===== src/rtl/wb_regfile_stall_pkg.sv =====
// Shared pipeline definitions used by the writeback stage: widths, writeback
// source encodings, the debug record carried down the pipe and the trace hook.
package wb_regfile_stall_pkg;

  localparam int XLEN   = 32;
  localparam int NREG   = 32;
  localparam int CNT_W  = 32;
  localparam int REG_AW = 5;

  localparam logic [1:0] WB_SRC_ALU  = 2'b00;
  localparam logic [1:0] WB_SRC_MEM  = 2'b01;
  localparam logic [1:0] WB_SRC_PC4  = 2'b10;
  localparam logic [1:0] WB_SRC_ZERO = 2'b11;

  typedef struct packed {
    logic [XLEN-1:0] pc;
    logic [31:0]     instr;
  } Debug_t;

  typedef enum logic [2:0] {
    STAGE_IF  = 3'd0,
    STAGE_ID  = 3'd1,
    STAGE_EX  = 3'd2,
    STAGE_MEM = 3'd3,
    STAGE_WB  = 3'd4
  } LogStage_e;

  typedef enum logic [1:0] {
    EV_COMMIT = 2'd0,
    EV_STALL  = 2'd1,
    EV_FLUSH  = 2'd2
  } LogEvent_e;

  // Trace hook: builds no hardware, only insists the logged record is fully known.
  function automatic void log_msg(input LogStage_e stage, input LogEvent_e ev,
                                  input Debug_t dbg);
    assert (!$isunknown({stage, ev, dbg}));
  endfunction

endpackage


===== src/rtl/wb_regfile_stall_if.sv =====
// Bundle between the MemWB register / ID stage and the writeback stage.
// master = pipeline side, slave = wb_regfile_stall.
interface wb_regfile_stall_if #(
  parameter int XLEN  = 32,
  parameter int CNT_W = 32
);
  import wb_regfile_stall_pkg::*;

  logic             en_WB;
  logic             valid_in_WB;
  Debug_t           debug_in_WB;
  logic [XLEN-1:0]  PC4_in_WB;
  logic [4:0]       Rd_addr_WB;
  logic [XLEN-1:0]  ALU_in_WB;
  logic [XLEN-1:0]  DMem_data_WB;
  logic [1:0]       MemtoReg_in_WB;
  logic             RegWrite_in_WB;
  logic [4:0]       Rs1_addr_WB;
  logic [4:0]       Rs2_addr_WB;
  logic [XLEN-1:0]  Rs1_data_WB;
  logic [XLEN-1:0]  Rs2_data_WB;
  logic [XLEN-1:0]  wb_data_out_WB;
  logic             wb_we_out_WB;
  logic [CNT_W-1:0] retired_out_WB;
  Debug_t           debug_out_WB;

  modport master (
    output en_WB, valid_in_WB, debug_in_WB, PC4_in_WB, Rd_addr_WB, ALU_in_WB,
           DMem_data_WB, MemtoReg_in_WB, RegWrite_in_WB, Rs1_addr_WB, Rs2_addr_WB,
    input  Rs1_data_WB, Rs2_data_WB, wb_data_out_WB, wb_we_out_WB,
           retired_out_WB, debug_out_WB
  );

  modport slave (
    input  en_WB, valid_in_WB, debug_in_WB, PC4_in_WB, Rd_addr_WB, ALU_in_WB,
           DMem_data_WB, MemtoReg_in_WB, RegWrite_in_WB, Rs1_addr_WB, Rs2_addr_WB,
    output Rs1_data_WB, Rs2_data_WB, wb_data_out_WB, wb_we_out_WB,
           retired_out_WB, debug_out_WB
  );

endinterface


===== src/rtl/wb_regfile_stall_regfile_2r1w.sv =====
// Architectural register array: one write port, two raw (unbypassed) read ports,
// x0 never stored and always read as zero.
module regfile_2r1w
  import wb_regfile_stall_pkg::*;
#(
  parameter int XLEN = wb_regfile_stall_pkg::XLEN,
  parameter int NREG = wb_regfile_stall_pkg::NREG
) (
  input  logic              clk_WB,
  input  logic              rst_WB,
  input  logic              wrEn,
  input  logic [REG_AW-1:0] wrAddr,
  input  logic [XLEN-1:0]   wrData,
  input  logic [REG_AW-1:0] rdAddr1,
  input  logic [REG_AW-1:0] rdAddr2,
  output logic [XLEN-1:0]   rdData1,
  output logic [XLEN-1:0]   rdData2
);

  logic [XLEN-1:0] regs [NREG];

  // NOTE: the array is reset on purpose so every register reads 0 after reset;
  // this makes it flops rather than an inferred RAM.
  always_ff @(posedge clk_WB or posedge rst_WB) begin
    if (rst_WB) begin
      for (int i = 0; i < NREG; i++) regs[i] <= '0;
    end else if (wrEn && (wrAddr != '0)) begin
      // NOTE: non-blocking so every flop samples pre-edge values, whatever the block order.
      regs[wrAddr] <= wrData;
    end
  end

  assign rdData1 = (rdAddr1 == '0) ? '0 : regs[rdAddr1];
  assign rdData2 = (rdAddr2 == '0) ? '0 : regs[rdAddr2];

endmodule


===== src/rtl/wb_regfile_stall.sv =====
// Writeback stage: selects the writeback value, commits it to the register file,
// bypasses it onto the ID read ports, and tracks retired instructions and debug.
module wb_regfile_stall
  import wb_regfile_stall_pkg::*;
#(
  parameter int XLEN  = wb_regfile_stall_pkg::XLEN,
  parameter int NREG  = wb_regfile_stall_pkg::NREG,
  parameter int CNT_W = wb_regfile_stall_pkg::CNT_W
) (
  input  logic                clk_WB,
  input  logic                rst_WB,
  wb_regfile_stall_if.slave   wb
);

  logic [XLEN-1:0]  wbData;
  logic             wbWe;
  logic [XLEN-1:0]  rawRs1;
  logic [XLEN-1:0]  rawRs2;
  logic [CNT_W-1:0] retiredCnt;
  Debug_t           debugReg;

  always_comb begin
    // NOTE: default assignment first so no path through the case leaves wbData
    // unassigned, which would infer a latch.
    wbData = '0;
    case (wb.MemtoReg_in_WB)
      WB_SRC_ALU: wbData = wb.ALU_in_WB;
      WB_SRC_MEM: wbData = wb.DMem_data_WB;
      WB_SRC_PC4: wbData = wb.PC4_in_WB;
      default:    wbData = '0;
    endcase
  end

  // A stalled, bubbled, reset or x0-targeted instruction neither writes nor bypasses.
  assign wbWe = wb.RegWrite_in_WB & wb.valid_in_WB & wb.en_WB &
                (wb.Rd_addr_WB != '0) & ~rst_WB;

  regfile_2r1w #(
    .XLEN (XLEN),
    .NREG (NREG)
  ) u_regfile (
    .clk_WB  (clk_WB),
    .rst_WB  (rst_WB),
    .wrEn    (wbWe),
    .wrAddr  (wb.Rd_addr_WB),
    .wrData  (wbData),
    .rdAddr1 (wb.Rs1_addr_WB),
    .rdAddr2 (wb.Rs2_addr_WB),
    .rdData1 (rawRs1),
    .rdData2 (rawRs2)
  );

  assign wb.Rs1_data_WB = (wb.Rs1_addr_WB == '0) ? '0 :
                          (wbWe && (wb.Rs1_addr_WB == wb.Rd_addr_WB)) ? wbData : rawRs1;
  assign wb.Rs2_data_WB = (wb.Rs2_addr_WB == '0) ? '0 :
                          (wbWe && (wb.Rs2_addr_WB == wb.Rd_addr_WB)) ? wbData : rawRs2;

  // Retirement counts every real instruction, including stores and branches.
  always_ff @(posedge clk_WB or posedge rst_WB) begin
    if (rst_WB) begin
      retiredCnt <= '0;
      debugReg   <= '0;
    end else if (wb.en_WB) begin
      debugReg <= wb.debug_in_WB;
      if (wb.valid_in_WB) begin
        retiredCnt <= retiredCnt + 1'b1;
        log_msg(STAGE_WB, EV_COMMIT, wb.debug_in_WB);
      end
    end
  end

  assign wb.wb_data_out_WB = wbData;
  assign wb.wb_we_out_WB   = wbWe;
  assign wb.retired_out_WB = retiredCnt;
  assign wb.debug_out_WB   = debugReg;

endmodule


===== src/flat_wrapper.sv =====
// flat-port wrapper written by rule: the top's interface ports become plain ports
module wb_regfile_stall_flat import wb_regfile_stall_pkg::*;
#(
  parameter int XLEN  = wb_regfile_stall_pkg::XLEN,
  parameter int NREG  = wb_regfile_stall_pkg::NREG,
  parameter int CNT_W = wb_regfile_stall_pkg::CNT_W
)
  (clk_WB, rst_WB, wb_en_WB, wb_valid_in_WB, wb_debug_in_WB, wb_PC4_in_WB, wb_Rd_addr_WB, wb_ALU_in_WB, wb_DMem_data_WB, wb_MemtoReg_in_WB, wb_RegWrite_in_WB, wb_Rs1_addr_WB, wb_Rs2_addr_WB, wb_Rs1_data_WB, wb_Rs2_data_WB, wb_wb_data_out_WB, wb_wb_we_out_WB, wb_retired_out_WB, wb_debug_out_WB);
  wb_regfile_stall_if #(.XLEN(XLEN), .CNT_W(CNT_W)) wb_i ();
  input  logic clk_WB;
  input  logic rst_WB;
  input wire logic [$bits(wb_i.en_WB)-1:0] wb_en_WB;
  input wire logic [$bits(wb_i.valid_in_WB)-1:0] wb_valid_in_WB;
  input wire logic [$bits(wb_i.debug_in_WB)-1:0] wb_debug_in_WB;
  input wire logic [$bits(wb_i.PC4_in_WB)-1:0] wb_PC4_in_WB;
  input wire logic [$bits(wb_i.Rd_addr_WB)-1:0] wb_Rd_addr_WB;
  input wire logic [$bits(wb_i.ALU_in_WB)-1:0] wb_ALU_in_WB;
  input wire logic [$bits(wb_i.DMem_data_WB)-1:0] wb_DMem_data_WB;
  input wire logic [$bits(wb_i.MemtoReg_in_WB)-1:0] wb_MemtoReg_in_WB;
  input wire logic [$bits(wb_i.RegWrite_in_WB)-1:0] wb_RegWrite_in_WB;
  input wire logic [$bits(wb_i.Rs1_addr_WB)-1:0] wb_Rs1_addr_WB;
  input wire logic [$bits(wb_i.Rs2_addr_WB)-1:0] wb_Rs2_addr_WB;
  output wire logic [$bits(wb_i.Rs1_data_WB)-1:0] wb_Rs1_data_WB;
  output wire logic [$bits(wb_i.Rs2_data_WB)-1:0] wb_Rs2_data_WB;
  output wire logic [$bits(wb_i.wb_data_out_WB)-1:0] wb_wb_data_out_WB;
  output wire logic [$bits(wb_i.wb_we_out_WB)-1:0] wb_wb_we_out_WB;
  output wire logic [$bits(wb_i.retired_out_WB)-1:0] wb_retired_out_WB;
  output wire logic [$bits(wb_i.debug_out_WB)-1:0] wb_debug_out_WB;
  assign wb_i.en_WB = wb_en_WB;
  assign wb_i.valid_in_WB = wb_valid_in_WB;
  assign wb_i.debug_in_WB = wb_debug_in_WB;
  assign wb_i.PC4_in_WB = wb_PC4_in_WB;
  assign wb_i.Rd_addr_WB = wb_Rd_addr_WB;
  assign wb_i.ALU_in_WB = wb_ALU_in_WB;
  assign wb_i.DMem_data_WB = wb_DMem_data_WB;
  assign wb_i.MemtoReg_in_WB = wb_MemtoReg_in_WB;
  assign wb_i.RegWrite_in_WB = wb_RegWrite_in_WB;
  assign wb_i.Rs1_addr_WB = wb_Rs1_addr_WB;
  assign wb_i.Rs2_addr_WB = wb_Rs2_addr_WB;
  assign wb_Rs1_data_WB = wb_i.Rs1_data_WB;
  assign wb_Rs2_data_WB = wb_i.Rs2_data_WB;
  assign wb_wb_data_out_WB = wb_i.wb_data_out_WB;
  assign wb_wb_we_out_WB = wb_i.wb_we_out_WB;
  assign wb_retired_out_WB = wb_i.retired_out_WB;
  assign wb_debug_out_WB = wb_i.debug_out_WB;
  wb_regfile_stall #(.XLEN(XLEN), .NREG(NREG), .CNT_W(CNT_W)) u_core (.clk_WB(clk_WB), .rst_WB(rst_WB), .wb(wb_i));
endmodule

===== config.mk =====
export PLATFORM = ihp-sg13g2
export DESIGN_NAME = wb_regfile_stall_flat
export DESIGN_NICKNAME = d
export VERILOG_FILES = /design/src/rtl/wb_regfile_stall_pkg.sv /design/src/rtl/wb_regfile_stall_if.sv /design/src/rtl/wb_regfile_stall_regfile_2r1w.sv /design/src/rtl/wb_regfile_stall.sv /design/src/flat_wrapper.sv
export SDC_FILE = /design/constraint.sdc
export NUM_CORES = 2
export LEC_CHECK = 0
export ABC_AREA = 1
export BUFFER_PORTS_ARGS = -buffer_cell sg13g2_buf_2
export CAP_MARGIN = 0
export CELL_PAD_IN_SITES_DETAIL_PLACEMENT = 0
export CELL_PAD_IN_SITES_GLOBAL_PLACEMENT = 2
export CORE_MARGIN = 18
export CORE_UTILIZATION = 41
export DETAILED_ROUTE_END_ITERATION = 10
export GPL_ROUTABILITY_DRIVEN = 0
export PLACE_DENSITY = 0.85
export SYNTH_ARGS = -nofsm -noshare
export SYNTH_HDL_FRONTEND = slang
export SYNTH_SLANG_ARGS = --single-unit

===== constraint.sdc =====
create_clock -name clk_WB -period 42.2 [get_ports clk_WB]
set_clock_uncertainty 0.05 [all_clocks]
set_input_delay 8.44 -clock clk_WB [delete_from_list [all_inputs] [get_ports clk_WB]]
set_output_delay 8.44 -clock clk_WB [all_outputs]
set_load 0.1 [all_outputs]

==> run summary <==
Net switching power figure: 0.6015 mW
Int Power: 2.157 mW
Final worst-path cycle share: 49.26%
Worst Setup End Kind: output pin
WS Path Type: in2out
Yosys warnings: 1
Via count: 59877
Core Region: 272700 sq um
Most frequent cells in the layout: nand2_1 (1211), a21oi_1 (1117), buf_1 (1109)
Maximum clock frequency: 0.04810 GHz
Wl on Metal2: 166.2 mm
Post-Route WL: 358.6 mm
Num CTS Buffers: 185
Hold-fix buffers, CTS: 0
Synth area leaders: dfrbpq_1 (47%), a21oi_1 (9.0%), o21ai_1 (8.3%), nand2_1 (7.8%), mux2_1 (7.6%)
Max-fanout violation count: 1
Crit path max-delay family: buffers and inverters
Share of post-route cells with drive strength above 1: 7.179%
Critical-path cell list: buf_2, nand2_1, inv_4, nand3_1, a21oi_1, nand2_1, buf_1, inv_2, buf_1, buf_1, buf_1, a21oi_1, nand2_1, nand2_1, buf_2
Slew margin rel.: 29.16%
Avg Inst Size Synth: 15.17 sq um
Fillers: 16414
DR WL Metal3: 164.9 mm
Sequential share of power: 51.9%
VDD IR max: 0.5056 mV
First DRT Iteration DRCs: 5091
Port Buffers: 374
HP Class: reg2reg
Final setup fails: 0
Hpwl dp: 276.4 mm
Mapped Area: 112300 sq um
Gr usage total: 14.31%
Max-cap viol count: 0
Tot Pwr: 2.768 mW
Cts repair resizes: 0
Static Leak: 9950 nW
Status: finished, violations left
First-pass GRT wire length: 498.2 mm
TritonRoute pass-1 iters: 5
Clock share of power: 36.7%
GR Overflow Total: 0
Area leader, netlist: dfrbpq_1
Antenna diodes: 0
Crit path largest cell delay: 0.43 ns
Fin. Hold Viols: 0
Area of the multi-input gates: 47060 sq um
Core Util, Final: 45.51%
Synth Flop Type: dfrbpq_1
DRC Markers: 0
Site Rows: 138
Switching part of the total: 21.73%
P&R area growth vs syn: 10.51%
Buf/Inv on CP: 8
Initial Util: 41.18%
Syn_nets: 7584
Largest net degree at the start of global routing: 17
Yosys top cell area share: 47.47%
Vias in the first global route: 56951
Req. time, crit path: 33.71 ns
Period minus WS final: 20.79 ns
Failing checks: max-fanout violations
Placed Cells: 8151
Drt wl/cell: 42.98 um
Die Height: 559.3 um
Tap Count: 0
Slew Limit Fails: 0
Most common cell after layout, fill and taps aside: nand2_1
Wire length on Metal4: 26.12 mm
Storage element area: 53300 sq um
Pwr dens: 22.31 nW/um^2
CP max FO: 8
WHS: 0.2300 ns
Startpoint types: primary input
CP max stage cell: nand3_1
Register area share after synthesis: 47.47%
Vias per cell: 7.176
Unrepaired setup endpoints after global routing: no
Final ANT Viol Nets: 0
Clock Latency Late Sink: 0.44 ns
Total Neg Setup Slack: 0 ns
Worst slew pin tran: 1.776 ns
Fin cells: 8344
Initial antenna violation count: 4
Arrival time of the worst setup path: 12.30 ns
Combinational share of power: 11.4%
H-tree depth: 5
Die X: 559.3 um
Nets: 8520
Die ar.: 312900 sq um
Synth Instances: 7402
Yosys reg bits: 1088
Clock transition at path regs: 0.03 ns
Yosys cell types: 32
Setup Buffers After CTS: 0
CTS tree: done
Clk root buf: buf_16
# IOs: 375
CTS sink cnt: 1088
Longest Clk Path Bufs: 4
-- flip-flops by register name, indices dropped and copies added (netlist names) --
signal	flops
u_core.u_regfile.regs	992
u_core.wb.debug_out_WB	64
u_core.wb.retired_out_WB	32
-- final cells by class --
class / count / area share [%]
sequential: 1088 / 42.95
clock buffer: 193 / 7.055
inverter: 643 / 2.841
multi-input combinational: 4937 / 37.93
timing repair buffer: 1483 / 9.221
-- cell families (layout without fill, tap and decap cells) --
| logic type | after synthesis | after routing | synth area share [%] |
|---|---|---|---|
| and+or+nand+nor | 2023 | 2023 | 13.89 |
| buffers and inverters | 1377 | 2319 | 10.62 |
| AOI/OAI and AO/OA | 2414 | 2414 | 20.03 |
| xor gates and xnor gates | 31 | 31 | 0.4008 |
| DFF | 1088 | 1088 | 47.47 |
| muxes | 469 | 469 | 7.579 |
-- synthesized netlist by cell type (8+ instances only) --
cell type and count:
inv_2 8, mux2_1 469, o21ai_1 1023, a22oi_1 241, dfrbpq_1 1088, nor2b_1 45, buf_4 138, buf_2 313
nor2_2 13, buf_1 191, xnor2_1 16, nor2_1 365, nand4_1 10, xor2_1 15, nand2_1 1211, nor3_1 109
inv_1 633, a221oi_1 26, nand2b_1 12, a21oi_1 1117, nand3_1 239, buf_8 92
-- worst register-to-register path: cells and delay by family, from the launching register on --
kind | cells | stage delay [ns]
simple gates | 8 | 0.92
flops | 1 | 0.23
xor+xnor | 1 | 0.10
buf+inv | 1 | 0.05
-- per-stage QoR --
step           cell area [sq um]  setup slack [ns]
6_report                  124100             21.41
5_1_grt                   124100             21.24
4_1_cts                   124100             21.50
3_5_place_dp              115300             21.51
3_3_place_gp              115300             21.43
2_1_floorplan             112300             6.055
-- path summary, 6_finish.rpt --
| check | end | cells past startpoint | startpoint | slack, ns |
|---|---|---|---|---|
| hold / removal | u_core.wb.retired_out_WB[31] | 1 | u_core.wb.retired_out_WB[31] | 0.23 |
| setup / recovery | wb_Rs2_data_WB[24] | 15 | wb_valid_in_WB | 21.41 |
| hold reg to reg | u_core.wb.retired_out_WB[31] | 1 | u_core.wb.retired_out_WB[31] | 0.23 |
| setup reg to reg | u_core.wb.retired_out_WB[20] | 10 | u_core.wb.retired_out_WB[0] | 40.72 |
| min in group asynchronous | u_core.u_regfile.regs[21] | 3 | rst_WB | 8.59 |
| max in group asynchronous | u_core.u_regfile.regs[168] | 11 | rst_WB | 31.27 |
-- metal layers --
| layer | track usage, % | vias to the layer above | part of all wire, % |
|---|---|---|---|
| Metal2 | 33.28 | 29115 | 46 |
| Metal3 | 24.02 | 3023 | 46 |
| Metal4 | 0.7460 | 115 | 7.3 |
| Metal1 | - | 27624 | - |
| Metal5 | 0.03663 | - | 0.37 |
-- power by group through the flow --
stage	combinational (mW)	clock [mW]	sequential, mW
after floorplan	0.179	0	1.56
after global placement	0.309	0	1.44
after detailed placement	0.311	0	1.45
after CTS	0.312	1.00	1.44
after global routing	0.338	1.04	1.44
final	0.315	1.02	1.44
Power figures use the tool's default switching activity.
